[src/rtl/lab2_proc_multi_drop_unit.sv]
// Response-path drop unit: discards responses of squashed fetches and buffers
// survivors in a small bypass FIFO so fetch can stall without stalling memory.
module lab2_proc_multi_drop_unit #(
    parameter  int p_msg_nbits = 47,
    parameter  int p_max_drop  = 4,
    parameter  int p_buf_depth = 2,
    localparam int CW          = $clog2(p_max_drop + 1),
    localparam int BW          = $clog2(p_buf_depth + 1)
) (
    input  logic                   clk,
    input  logic                   reset_n,
    input  logic                   drop,
    input  logic [CW-1:0]          drop_num,
    input  logic                   flush,
    input  logic [p_msg_nbits-1:0] istream_msg,
    input  logic                   istream_val,
    output logic                   istream_rdy,
    output logic [p_msg_nbits-1:0] ostream_msg,
    output logic                   ostream_val,
    input  logic                   ostream_rdy,
    output logic [CW-1:0]          pending_drops,
    output logic [BW-1:0]          num_entries,
    output logic                   drop_overflow
);

    localparam int              PW       = (p_buf_depth > 1) ? $clog2(p_buf_depth) : 1;
    localparam logic [CW:0]     MAX_DROP = (CW + 1)'(p_max_drop);
    localparam logic [BW-1:0]   DEPTH    = BW'(p_buf_depth);
    localparam logic [PW-1:0]   LAST_PTR = PW'(p_buf_depth - 1);

    function automatic logic [CW-1:0] sat_cnt(input logic [CW:0] sum);
        return (sum > MAX_DROP) ? MAX_DROP[CW-1:0] : sum[CW-1:0];
    endfunction

    function automatic logic [PW-1:0] ptr_inc(input logic [PW-1:0] ptr);
        return (ptr == LAST_PTR) ? '0 : ptr + PW'(1);
    endfunction

    logic [CW-1:0]          cnt;
    logic                   ovf_q;
    logic                   rdy_en;
    logic [PW-1:0]          head;
    logic [PW-1:0]          tail;
    logic [BW-1:0]          count;
    logic [p_msg_nbits-1:0] mem [p_buf_depth];

    logic          dropping;
    logic          empty;
    logic          full;
    logic          in_fire;
    logic          dec;
    logic          bypass;
    logic          enq;
    logic          deq;
    logic [CW:0]   drop_add;
    logic [CW:0]   drop_sum;
    logic [PW-1:0] wr_ptr;

    always_comb begin
        dropping    = (cnt != '0) | (drop & (drop_num != '0));
        empty       = (count == '0);
        full        = (count == DEPTH);
        istream_rdy = rdy_en & (dropping | !full);
        in_fire     = istream_val & istream_rdy;
        dec         = dropping & in_fire;
        // Bypass is suppressed during flush so the flush cycle never shows a valid.
        bypass      = rdy_en & empty & !dropping & !flush & ostream_rdy;
        ostream_msg = empty ? istream_msg : mem[head];
        ostream_val = !flush & (empty ? (bypass & istream_val) : 1'b1);
        enq         = in_fire & !dropping & !bypass;
        deq         = !empty & ostream_val & ostream_rdy;
        drop_add    = drop ? {1'b0, drop_num} : '0;
        drop_sum    = {1'b0, cnt} + drop_add - (CW + 1)'(dec);
        wr_ptr      = flush ? '0 : tail;
    end

    always_ff @(posedge clk or negedge reset_n) begin
        if (!reset_n) begin
            rdy_en <= 1'b0;
            cnt    <= '0;
            ovf_q  <= 1'b0;
            head   <= '0;
            tail   <= '0;
            count  <= '0;
        end else begin
            rdy_en <= 1'b1;
            cnt    <= sat_cnt(drop_sum);
            ovf_q  <= (drop_sum > MAX_DROP);
            if (flush) begin
                // A survivor arriving with flush belongs to a new fetch: it becomes entry 0.
                head  <= '0;
                tail  <= enq ? ptr_inc('0) : '0;
                count <= enq ? BW'(1) : '0;
            end else begin
                if (enq) tail <= ptr_inc(tail);
                if (deq) head <= ptr_inc(head);
                count <= count + BW'(enq) - BW'(deq);
            end
        end
    end

    always_ff @(posedge clk) begin
        if (enq) mem[wr_ptr] <= istream_msg;
    end

    assign pending_drops = cnt;
    assign num_entries   = count;
    assign drop_overflow = ovf_q;

endmodule

[config.mk]
export PLATFORM = ihp-sg13g2
export DESIGN_NAME = lab2_proc_multi_drop_unit
export DESIGN_NICKNAME = d
export VERILOG_FILES = /design/src/rtl/lab2_proc_multi_drop_unit.sv
export SDC_FILE = /design/constraint.sdc
export NUM_CORES = 1
export LEC_CHECK = 0
export ABC_CLOCK_PERIOD_IN_PS = 3620
export BUFFER_PORTS_ARGS = -buffer_cell sg13g2_buf_4
export CORE_MARGIN = 20
export CORE_UTILIZATION = 60
export CTS_BUF_LIST = sg13g2_buf_4
export CTS_CLUSTER_DIAMETER = 40
export DETAILED_ROUTE_END_ITERATION = 6
export GPL_ROUTABILITY_DRIVEN = 0
export PLACE_DENSITY = 0.95
export SYNTH_ARGS = -nofsm -noshare
export SYNTH_HDL_FRONTEND = slang
export SYNTH_SLANG_ARGS = --single-unit
[constraint.sdc]
create_clock -name clk -period 3.62 [get_ports clk]
set_input_delay 0.362 -clock clk [delete_from_list [all_inputs] [get_ports clk]]
set_output_delay 0.362 -clock clk [all_outputs]
set_load 0.05 [all_outputs]
==> metrics.txt, run 1 <==
status=finished, violations left; violated checks=fanout limit; Final setup viols=0; synthesis-stage register bit count=103; Worst slew margin=0.859; Nets=804; DRT Wirelength=18500 um; first-pass GRT wire length=29200 um; global-route Metal3 utilization=0.120; crit start category=flop; final instance area=12200 um2; Critical Path AT=1.86 ns; Final Hold Fails=0; Starting Density=0.621; CP required=3.26 ns; n_taps=0; skew final=0.00913 ns; Mapped Cells=523; CTS Hold Bufs=0; TritonCTS Buffers=17; Die Width=169 um; Clock transition at path regs=0.05 ns; Avg Inst Size Synth=19.1 um2; Place WS=1.25 ns; Crit Path Category=flop to primary output; routing usage on Metal4=0.00498; P_leak=329 nW; Slowest Stage Delay on Critical Path=0.25 ns; Most Crowded Layer GR=Metal2; slowest cell on the critical path=dfrbpq_1; largest net degree at the start of global routing=17; grt ovf=0; Cell Chain, Critical Path=nor2_1 > buf_1 > buf_1 > buf_1 > buf_1 > nand2_1 > o21ai_1 > buf_4; Metal2 Use GR=0.247; Sinks on Clock Net=103; core area=16000 um2; I/O Buffers=110; Max Cap Viol=0; clock latency on the worst-skew pair=0.29 ns; I/O pins=111; FF/Latch Area=5050 um2; Fill cells=660; Placed Area=11900 um2; DRT iter0 DRCs=229; critical hold path startpoint=flush; via count=4270; post-synthesis sequential area ratio=0.506; area of the multi-input gates=4220 um2; RSZ-0062 raised after global routing=false; Max IR drop VDD=4.49 mV; Synth Cell Area=9970 um2; Fmax=450 MHz; final antenna-violating net count=0; total track usage=0.0889; average routed wire per standard cell=24.5 um; hold path cells=2; Die H=169 um; Metal4 Wirelength=713 um; final worst slack=1.40 ns; placement row count=33; P&R area growth vs syn=22.5%; vias per cell=5.66; R2R Setup Slk=1.61 ns; RR Endpoint=mem[0][33]; root buf cell=buf_4; layout cell share with drive strength beyond 1=0.177; CTS-repair resized insts=0; r2r startpoint=pending_drops[1]; setup tns final=0 ns; CTS Buffer Depth=2; Yosys warning total=1; # DRC=0; CTS tree=built; Crit. End Element=primary output; HP Class=input port to flop; DRT Pass-1 Iters=4; Hold WS=0.221 ns; Antenna diodes=0; PwrDens=285 nW/um2; Die Area=28500 um2; max-fanout violation count=1; post-DP HPWL=15300 um; maximum fanout along the worst path=8; Hold Path End=num_entries[1]; fin. max-slew vios=0; top_reg_cell synth=dfrbpq_1; Slew @ Worst Pin=0.353 ns; Non-Filler Instances=755; post-synth cell types=32; vias in the first global route=4448; postcts setup bufs=0; Final period util=0.614; Tmin final=2.22 ns; Metal3 WL post-DR=7140 um; Cell Count Post-Placement=729; Critical Path Most Common Cell=buf_1; R2R depth=9; Metal2 Wirelength=10700 um; initial antenna violation count=0; H-Tree Depth=4
-- sequential cells by signal, indices dropped and copies added (netlist names) --
name / count
mem: 94
pending_drops: 3
num_entries: 2
drop_overflow: 1
head: 1
rdy_en: 1
tail: 1
-- where the power goes --
part | total (mW) | switching [mW] | internal [mW]
Sequential | 2.13 | 0.121 | 2.01
Combinational | 0.925 | 0.460 | 0.465
Clock | 0.426 | 0.246 | 0.180
-- layer usage --
| metal | up-vias | part of all wire |
|---|---|---|
| Metal1 | 2257 | - |
| Metal2 | 1901 | 0.58 |
| Metal3 | 110 | 0.39 |
| Metal4 | 2 | 0.038 |
| Metal5 | - | 0.000054 |
-- cell usage in the layout, fill, tap and decap left out, types with 2 or more instances in the layout --
cell type / count
buf_4: 127
a22oi_1: 3
a221oi_1: 4
tiehi: 95
a21o_1: 2
nor2b_1: 55
buf_1: 44
mux2_1: 95
and2_1: 8
nand2_1: 58
nor2_1: 10
buf_2: 2
nand2b_1: 2
dfrbpq_1: 103
inv_1: 14
xnor2_1: 5
o21ai_1: 60
nand2_2: 2
a21oi_1: 54
nor3_1: 2
-- worst max path at each step --
stage | from | endpoint | slack (ns) | cells past startpoint
after floorplan | num_entries[1] | ostream_msg[10] | 1.92 | 6
after global placement | drop | mem[0][33] | 1.39 | 11
after detailed placement | drop | mem[0][32] | 1.25 | 11
after CTS | num_entries[0] | ostream_msg[24] | 1.37 | 8
after global routing | num_entries[0] | ostream_msg[24] | 1.21 | 8
final | num_entries[0] | ostream_msg[24] | 1.40 | 8
-- through the flow --
| step | total power [mW] | util |
|---|---|---|
| after detailed placement | 3.08 | 0.743 |
| after floorplan | 2.82 | - |
| after global placement | 3.02 | 0.743 |
| after global routing | 3.63 | 0.761 |
| final | 3.48 | 0.761 |
| after CTS | 3.50 | 0.761 |
-- Yosys cell counts, types with 2 or more instances --
cell      number  area share
dfrbpq_1     103        0.51
nor2b_1       55       0.050
a21oi_1       54       0.049
buf_1         25       0.018
buf_4          4      0.0058
nor3_1         2      0.0018
nand2_2        2      0.0022
a22oi_1        3      0.0033
buf_8          8       0.019
nor2_1        10      0.0073
a21o_1         2      0.0025
o21ai_1       60       0.055
inv_1          5      0.0027
xnor2_1        5      0.0073
nand2b_1       2      0.0018
and2_1         8      0.0073
buf_2          2      0.0018
nand2_1       58       0.042
buf_16         5       0.023
a221oi_1       4      0.0058
mux2_1        95        0.17
-- cell type report --
type                            instances  share of cell area
Clock buffer                           17              0.0202
Sequential cell                       103               0.413
Multi-Input combinational cell        370               0.345
Clock inverter                          9             0.00401
Inverter                                5             0.00223
Tie cell                               95              0.0565
Timing Repair Buffer                  156               0.158
-- cells by family after synthesis --
group	after synthesis	synth area share
AND/OR/NAND/NOR	145	0.122
AO/OA/AOI/OAI	123	0.115
flip-flops	103	0.506
multiplexers	96	0.177
buffers and inverters	49	0.0702
XOR/XNOR	6	0.00873
other	1	0.000728
-- worst max-delay path, delay by kind of cell (launching register included) --
kind / cells / cell delay, ns
flip-flops: 1 / 0.25
AO/OA/AOI/OAI: 1 / 0.05
buffers and inverters: 5 / 0.95
AND/OR/NAND/NOR: 2 / 0.32
Note: power is estimated with default switching activity, not from simulation.
==> run 2, diff against run 1 <==
- ABC_CLOCK_PERIOD_IN_PS: 3620 -> 1900
- CORE_UTILIZATION: 60 -> 52
- PLACE_DENSITY: 0.95 -> 0.92
- clock period: 3.62 -> 1.9 ns (I/O delays scaled with it)
==> run 2 against run 1 <==
  * Die area increased by 12%
  * Wire length up 1.1%
  * Worst hold slack lost 0.17 ns
  * Core utilization is 8.8 points lower
  * The flow still finishes with violations (fanout limit)
  * Global-route usage fell by 0.89 points
  * Cell count rose by 1.5%
  * Worst setup slack got worse by 1.2 ns
  * Critical path type unchanged
  * Sequential cell count unchanged
  * Clock power increased by 89%
==> metrics.txt, run 2 (same netlist as run 1, synthesis figures left out) <==
maximum fanout along the worst path=8 (unchanged); RSZ-0062 raised after global routing=false; fin. max-slew vios=0 (unchanged); Crit. Startpoint=num_entries[0]; Final Hold Fails=0 (unchanged); Net Switching=1.56 mW (+89%); Cell Count Post-Placement=740 (+1.5%); grt ovf=0 (unchanged); root buf cell=buf_4; final worst slack=0.240 ns (-1.16 ns); Comb power frac=0.265 (about the same); CTS Buffer Depth=2 (unchanged); R2R depth=7 (-2); n_taps=0 (unchanged); Place WS=0.244 ns (-1.01 ns); placement row count=35 (+6.1%); Antenna diodes=0 (unchanged); internal power=5.07 mW (+91%); Starting Density=0.545 (-0.0762); Max Cap Viol=0 (unchanged); vias per cell=5.55 (-1.9%); Sequential Power Share=0.614 (+0.002); CTS tree=built; Die Area=31900 um2 (+12%); setup tns final=0 ns (unchanged); Non-Filler Instances=766 (+1.5%); Crit Path Category=flop to primary output; first-pass GRT wire length=29200 um (about the same); Die Width=178 um (+5.7%); core area=18300 um2 (+14%); Max IR drop VDD=4.34 mV (-3.4%); initial antenna violation count=0 (unchanged); I/O pins=111 (unchanged); Crit. End Element=primary output; CP required=1.71 ns (-1.55 ns); critical hold path startpoint=flush; Final setup viols=0 (unchanged); Critical Path AT=1.47 ns (-0.39 ns); vias in the first global route=4439 (-0.20%); DRT Wirelength=18700 um (+1.1%); commonest non-fill, non-tap cell in the layout=buf_4; TritonCTS Buffers=17 (unchanged); Design Power=6.63 mW (+90%); largest net degree at the start of global routing=17 (unchanged); P&R area growth vs syn=23.5%; Sinks on Clock Net=103 (unchanged); status=finished, violations left; max-fanout violation count=1 (unchanged); Clk pwr share=0.121 (about the same); Fmax=602 MHz; PwrDens=538 nW/um2 (+89%); switching share of power=0.235 (-0.00205); Slew @ Worst Pin=0.238 ns (-0.115 ns); DRT iter0 DRCs=159 (-31%); post-DP HPWL=15300 um (-0.18%); skew final=0.00728 ns (-0.00185 ns); Clock transition at path regs=0.05 ns (about the same); Nets=815 (+1.4%); # DRC=0 (unchanged); r2r startpoint=pending_drops[1]; number of flip-flops in the largest register=94 (unchanged); hold path cells=2 (unchanged); crit start category=flop; Layout Utilization=0.673 (-0.0878); register with the most flip-flops=mem; Worst slew margin=0.905 (+0.0459); average routed wire per standard cell=24.5 um (-0.33%); most frequent cells in the layout=128 x buf_4, 103 x dfrbpq_1, 95 x mux2_1, 95 x tiehi, 60 x o21ai_1; Final period util=0.874; H-Tree Depth=4 (unchanged); total track usage=0.0800 (-0.00892); via count=4248 (-0.52%); HP Class=input port to flop; P_leak=454 nW (+38%); I/O Buffers=110 (unchanged); Tmin final=1.66 ns; violated checks=fanout limit; layout cell share with drive strength beyond 1=0.185 (+0.00790); postcts setup bufs=0 (unchanged); clock latency on the worst-skew pair=0.29 ns (about the same); final antenna-violating net count=0 (unchanged); Die H=178 um (+5.7%); DRT Pass-1 Iters=4 (unchanged)
==> run 2: cell count changes in the layout (fill, tap and decap cells not counted), sizes merged <==
cell,previous run,this run
buf,173,184
==> run 2: metal layers <==
metal   GRT usage  up-vias  wire length [um]
Metal5          0        -                 8
Metal3      0.115       89              7480
Metal1          -     2266                 -
Metal2      0.216     1889             10900
Metal4   0.000429        4               375
==> run 2: worst paths after layout <==
path | endpoint | slack (ns)
worst max-delay path | ostream_msg[16] | 0.24
worst min-delay path | num_entries[1] | 0.05
worst max register to register | mem[0][18] | 0.30
worst min register to register | mem[0][16] | 0.32
max in group asynchronous | drop_overflow | 1.61
min in group asynchronous | num_entries[0] | 0.10
==> run 2: stage by stage <==
stage,hold slack [ns],cell area (um2)
after floorplan,0.287,10700
after global placement,0.306,12000
after detailed placement,0.308,12000
after CTS,0.0348,12300
after global routing,0.0200,12300
final,0.0508,12300
==> run 2: worst max-delay path, stage by stage, from the launching register on <==
cell,delay (ns)
dfrbpq_1,0.25
nor2_2,0.16
buf_1,0.14
buf_2,0.13
buf_1,0.18
nand2_1,0.10
o21ai_1,0.06
buf_4,0.16
==> run 2: final cells by class <==
| cell class | instances | area [um2] |
|---|---|---|
| Fill cell | 875 | 5980 |
| Sequential cell | 103 | 5050 |
| Timing Repair Buffer | 167 | 2030 |
| Tie cell | 95 | 689 |
| Clock inverter | 9 | 49.0 |
| Clock buffer | 17 | 247 |
| Inverter | 5 | 27.2 |
| Multi-Input combinational cell | 370 | 4220 |
==> run 2: repair_timing <==
| item | in CTS | in global routing |
|---|---|---|
| hold buffers | 0 | 0 |
| setup endpoints to repair | 0 | 8 |
| resized for setup | 0 | 1 |
==> run 2: power groups by stage <==
| stage | Clock (mW) | Combinational [mW] | Sequential, mW |
|---|---|---|---|
| 4_1_cts | 0.836 | 1.76 | 4.08 |
| 3_3_place_gp | 0 | 1.68 | 4.09 |
| 5_1_grt | 0.909 | 1.91 | 4.12 |
| 2_1_floorplan | 0 | 1.29 | 4.08 |
| 6_report | 0.805 | 1.75 | 4.07 |
| 3_5_place_dp | 0 | 1.75 | 4.12 |
==> run 3, diff against run 2 <==
- RECOVER_POWER: default -> 25
==> run 3 against run 2 <==
  * The run still ends with fanout limit unresolved
  * Clock skew hardly changed
  * Sequential cell count stayed put
  * Worst setup slack lost 0.082 ns
  * Via count did not move
  * Largest cell class unchanged
  * Critical endpoint is now mem[0][18]
  * Register-to-register slack got worse by 0.14 ns
  * Global-route usage is the same
  * Largest power group unchanged
  * Count of clock-buffer cells in the layout did not move
  * Clock power hardly changed
  * Sequential power about the same
  * Core utilization decreased by 0.44 points
==> metrics.txt, run 3 (same netlist as run 1, synthesis figures left out) <==
status=finished, violations left; violated checks=fanout limit; P_leak=455 nW (+0.32%); root buf cell=buf_4; Die H=178 um (unchanged); crit start category=flop; TritonCTS Buffers=17 (unchanged); placement row count=35 (unchanged); initial antenna violation count=0 (unchanged); Placed Area=12000 um2 (unchanged); final instance area=12200 um2 (-0.65%); Final period util=0.917 (+0.0432); Design Power=6.60 mW (-0.47%); total track usage=0.0800 (unchanged); Layout Utilization=0.669 (-0.00436); DRT iter0 DRCs=162 (+1.9%); hold path cells=2 (unchanged); DRT Wirelength=18700 um (about the same); number of flip-flops in the largest register=94 (unchanged); I/O pins=111 (unchanged); Antenna diodes=0 (unchanged); Final Hold Fails=0 (unchanged); layout cell share with drive strength beyond 1=0.168 (-0.0170); postcts setup bufs=0 (unchanged); Crit. End Element=flop; crit path buf inv count=1 (-3); R2R depth=7 (unchanged); Sinks on Clock Net=103 (unchanged); PwrDens=539 nW/um2 (+0.18%); I/O Buffers=110 (unchanged); Hold Path End=num_entries[1]; Clock transition at path regs=0.05 ns (about the same); Sequential Power Share=0.617 (+0.003); Tmin final=1.74 ns (+0.0821 ns); RR Endpoint=mem[0][18]; DRT Pass-1 Iters=4 (unchanged); setup tns final=0 ns (unchanged); Max IR drop VDD=4.03 mV (-7.0%); n_taps=0 (unchanged); CP required=2.07 ns (+0.36 ns); skew final=0.00717 ns (-0.000111 ns); switching share of power=0.236 (+0.000420); largest net degree at the start of global routing=17 (unchanged); fin. max-slew vios=0 (unchanged); first-pass GRT wire length=29200 um (unchanged); Slew @ Worst Pin=0.238 ns (+0.000266 ns); Final setup viols=0 (unchanged); Die Width=178 um (unchanged); register with the most flip-flops=mem; max-fanout violation count=1 (unchanged); commonest non-fill, non-tap cell in the layout=buf_4; Comb power frac=0.261 (-0.004); internal power=5.04 mW (-0.53%); RSZ-0062 raised after global routing=false; vias per cell=5.55 (unchanged); post-DP HPWL=15300 um (unchanged); Top delay family on crit path=simple AND/OR/NAND/NOR gates; HP Class=input port to flop; slowest cell on the critical path=buf_1; Max Cap Viol=0 (unchanged); most frequent cells in the layout=119 x buf_4, 103 x dfrbpq_1, 95 x mux2_1, 95 x tiehi, 60 x o21ai_1; CTS Buffer Depth=2 (unchanged); maximum fanout along the worst path=8 (unchanged); final antenna-violating net count=0 (unchanged); vias in the first global route=4439 (unchanged); critical hold path startpoint=flush; grt ovf=0 (unchanged); # DRC=0 (unchanged); P&R area growth vs syn=22.7%; Fill cells=887 (+1.4%); core area=18300 um2 (unchanged); Slowest Stage Delay on Critical Path=0.27 ns (+0.02 ns); Critical Path AT=1.91 ns (+0.44 ns); r2r startpoint=pending_drops[1]; Starting Density=0.545 (unchanged); Fmax=574 MHz (-4.7%); Hold WS=0.0502 ns (-0.000634 ns); Worst slew margin=0.905 (about the same); average routed wire per standard cell=24.5 um (about the same); Die Area=31900 um2 (unchanged); Clk pwr share=0.122 (about the same); Cell Chain, Critical Path=a21oi_1 > and3_1 > nand2_1 > nor2_2 > and2_1 > buf_1 > mux2_1; via count=4248 (unchanged); H-Tree Depth=4 (unchanged); clock latency on the worst-skew pair=0.29 ns (about the same); Nets=815 (unchanged); Net Switching=1.55 mW (-0.30%); Crit Path Category=flop to flop; R2R Setup Slk=0.16 ns (-0.14 ns); CTS tree=built
run 3: area by class of cell:
cell class,instances,area (um2),share of cell area
multi-input combinational,370,4210,0.344
clock inverter,9,49.0,0.00400
inverter,5,27.2,0.00222
clock buffer,17,247,0.0202
tie,95,689,0.0564
sequential,103,5050,0.412
timing repair buffer,167,1970,0.161
run 3: power groups by stage:
stage / combinational, mW / clock (mW) / sequential (mW)
floorplan: 1.29 / 0 / 4.08
global placement: 1.68 / 0 / 4.09
detailed placement: 1.75 / 0 / 4.12
CTS: 1.76 / 0.836 / 4.08
global route: 1.88 / 0.909 / 4.12
finish: 1.72 / 0.805 / 4.07
run 3: worst max-delay path by stage:
stage	startpoint	end	depth (start not counted)
floorplan	num_entries[1]	ostream_msg[10]	6
global placement	drop_num[0]	mem[0][12]	8
detailed placement	drop_num[0]	mem[0][18]	8
CTS	num_entries[0]	ostream_msg[16]	7
global route	pending_drops[1]	mem[1][36]	7
finish	pending_drops[1]	mem[0][18]	7
run 3: metal layers:
metal	up-vias	part of all wire	routed length [um]	GRT usage
Metal1	2265	-	-	-
Metal5	-	0	0	0
Metal3	89	0.40	7510	0.115
Metal4	0	0.021	388	0.000429
Metal2	1894	0.58	10800	0.216
run 3: per-stage QoR:
step | instances | worst slack, ns
after global routing | 766 | 0.0297
after CTS | 766 | 0.0834
after global placement | 740 | 0.295
final | 766 | 0.158
after detailed placement | 740 | 0.244
after floorplan | 617 | 0.368
run 3: timing repair:
item | 4_1_cts | 5_1_grt
setup endpoints to repair | 0 | 8
resized for setup | 0 | 1
endpoints found under the hold margin | 0 | 0
hold buffers | 0 | 0
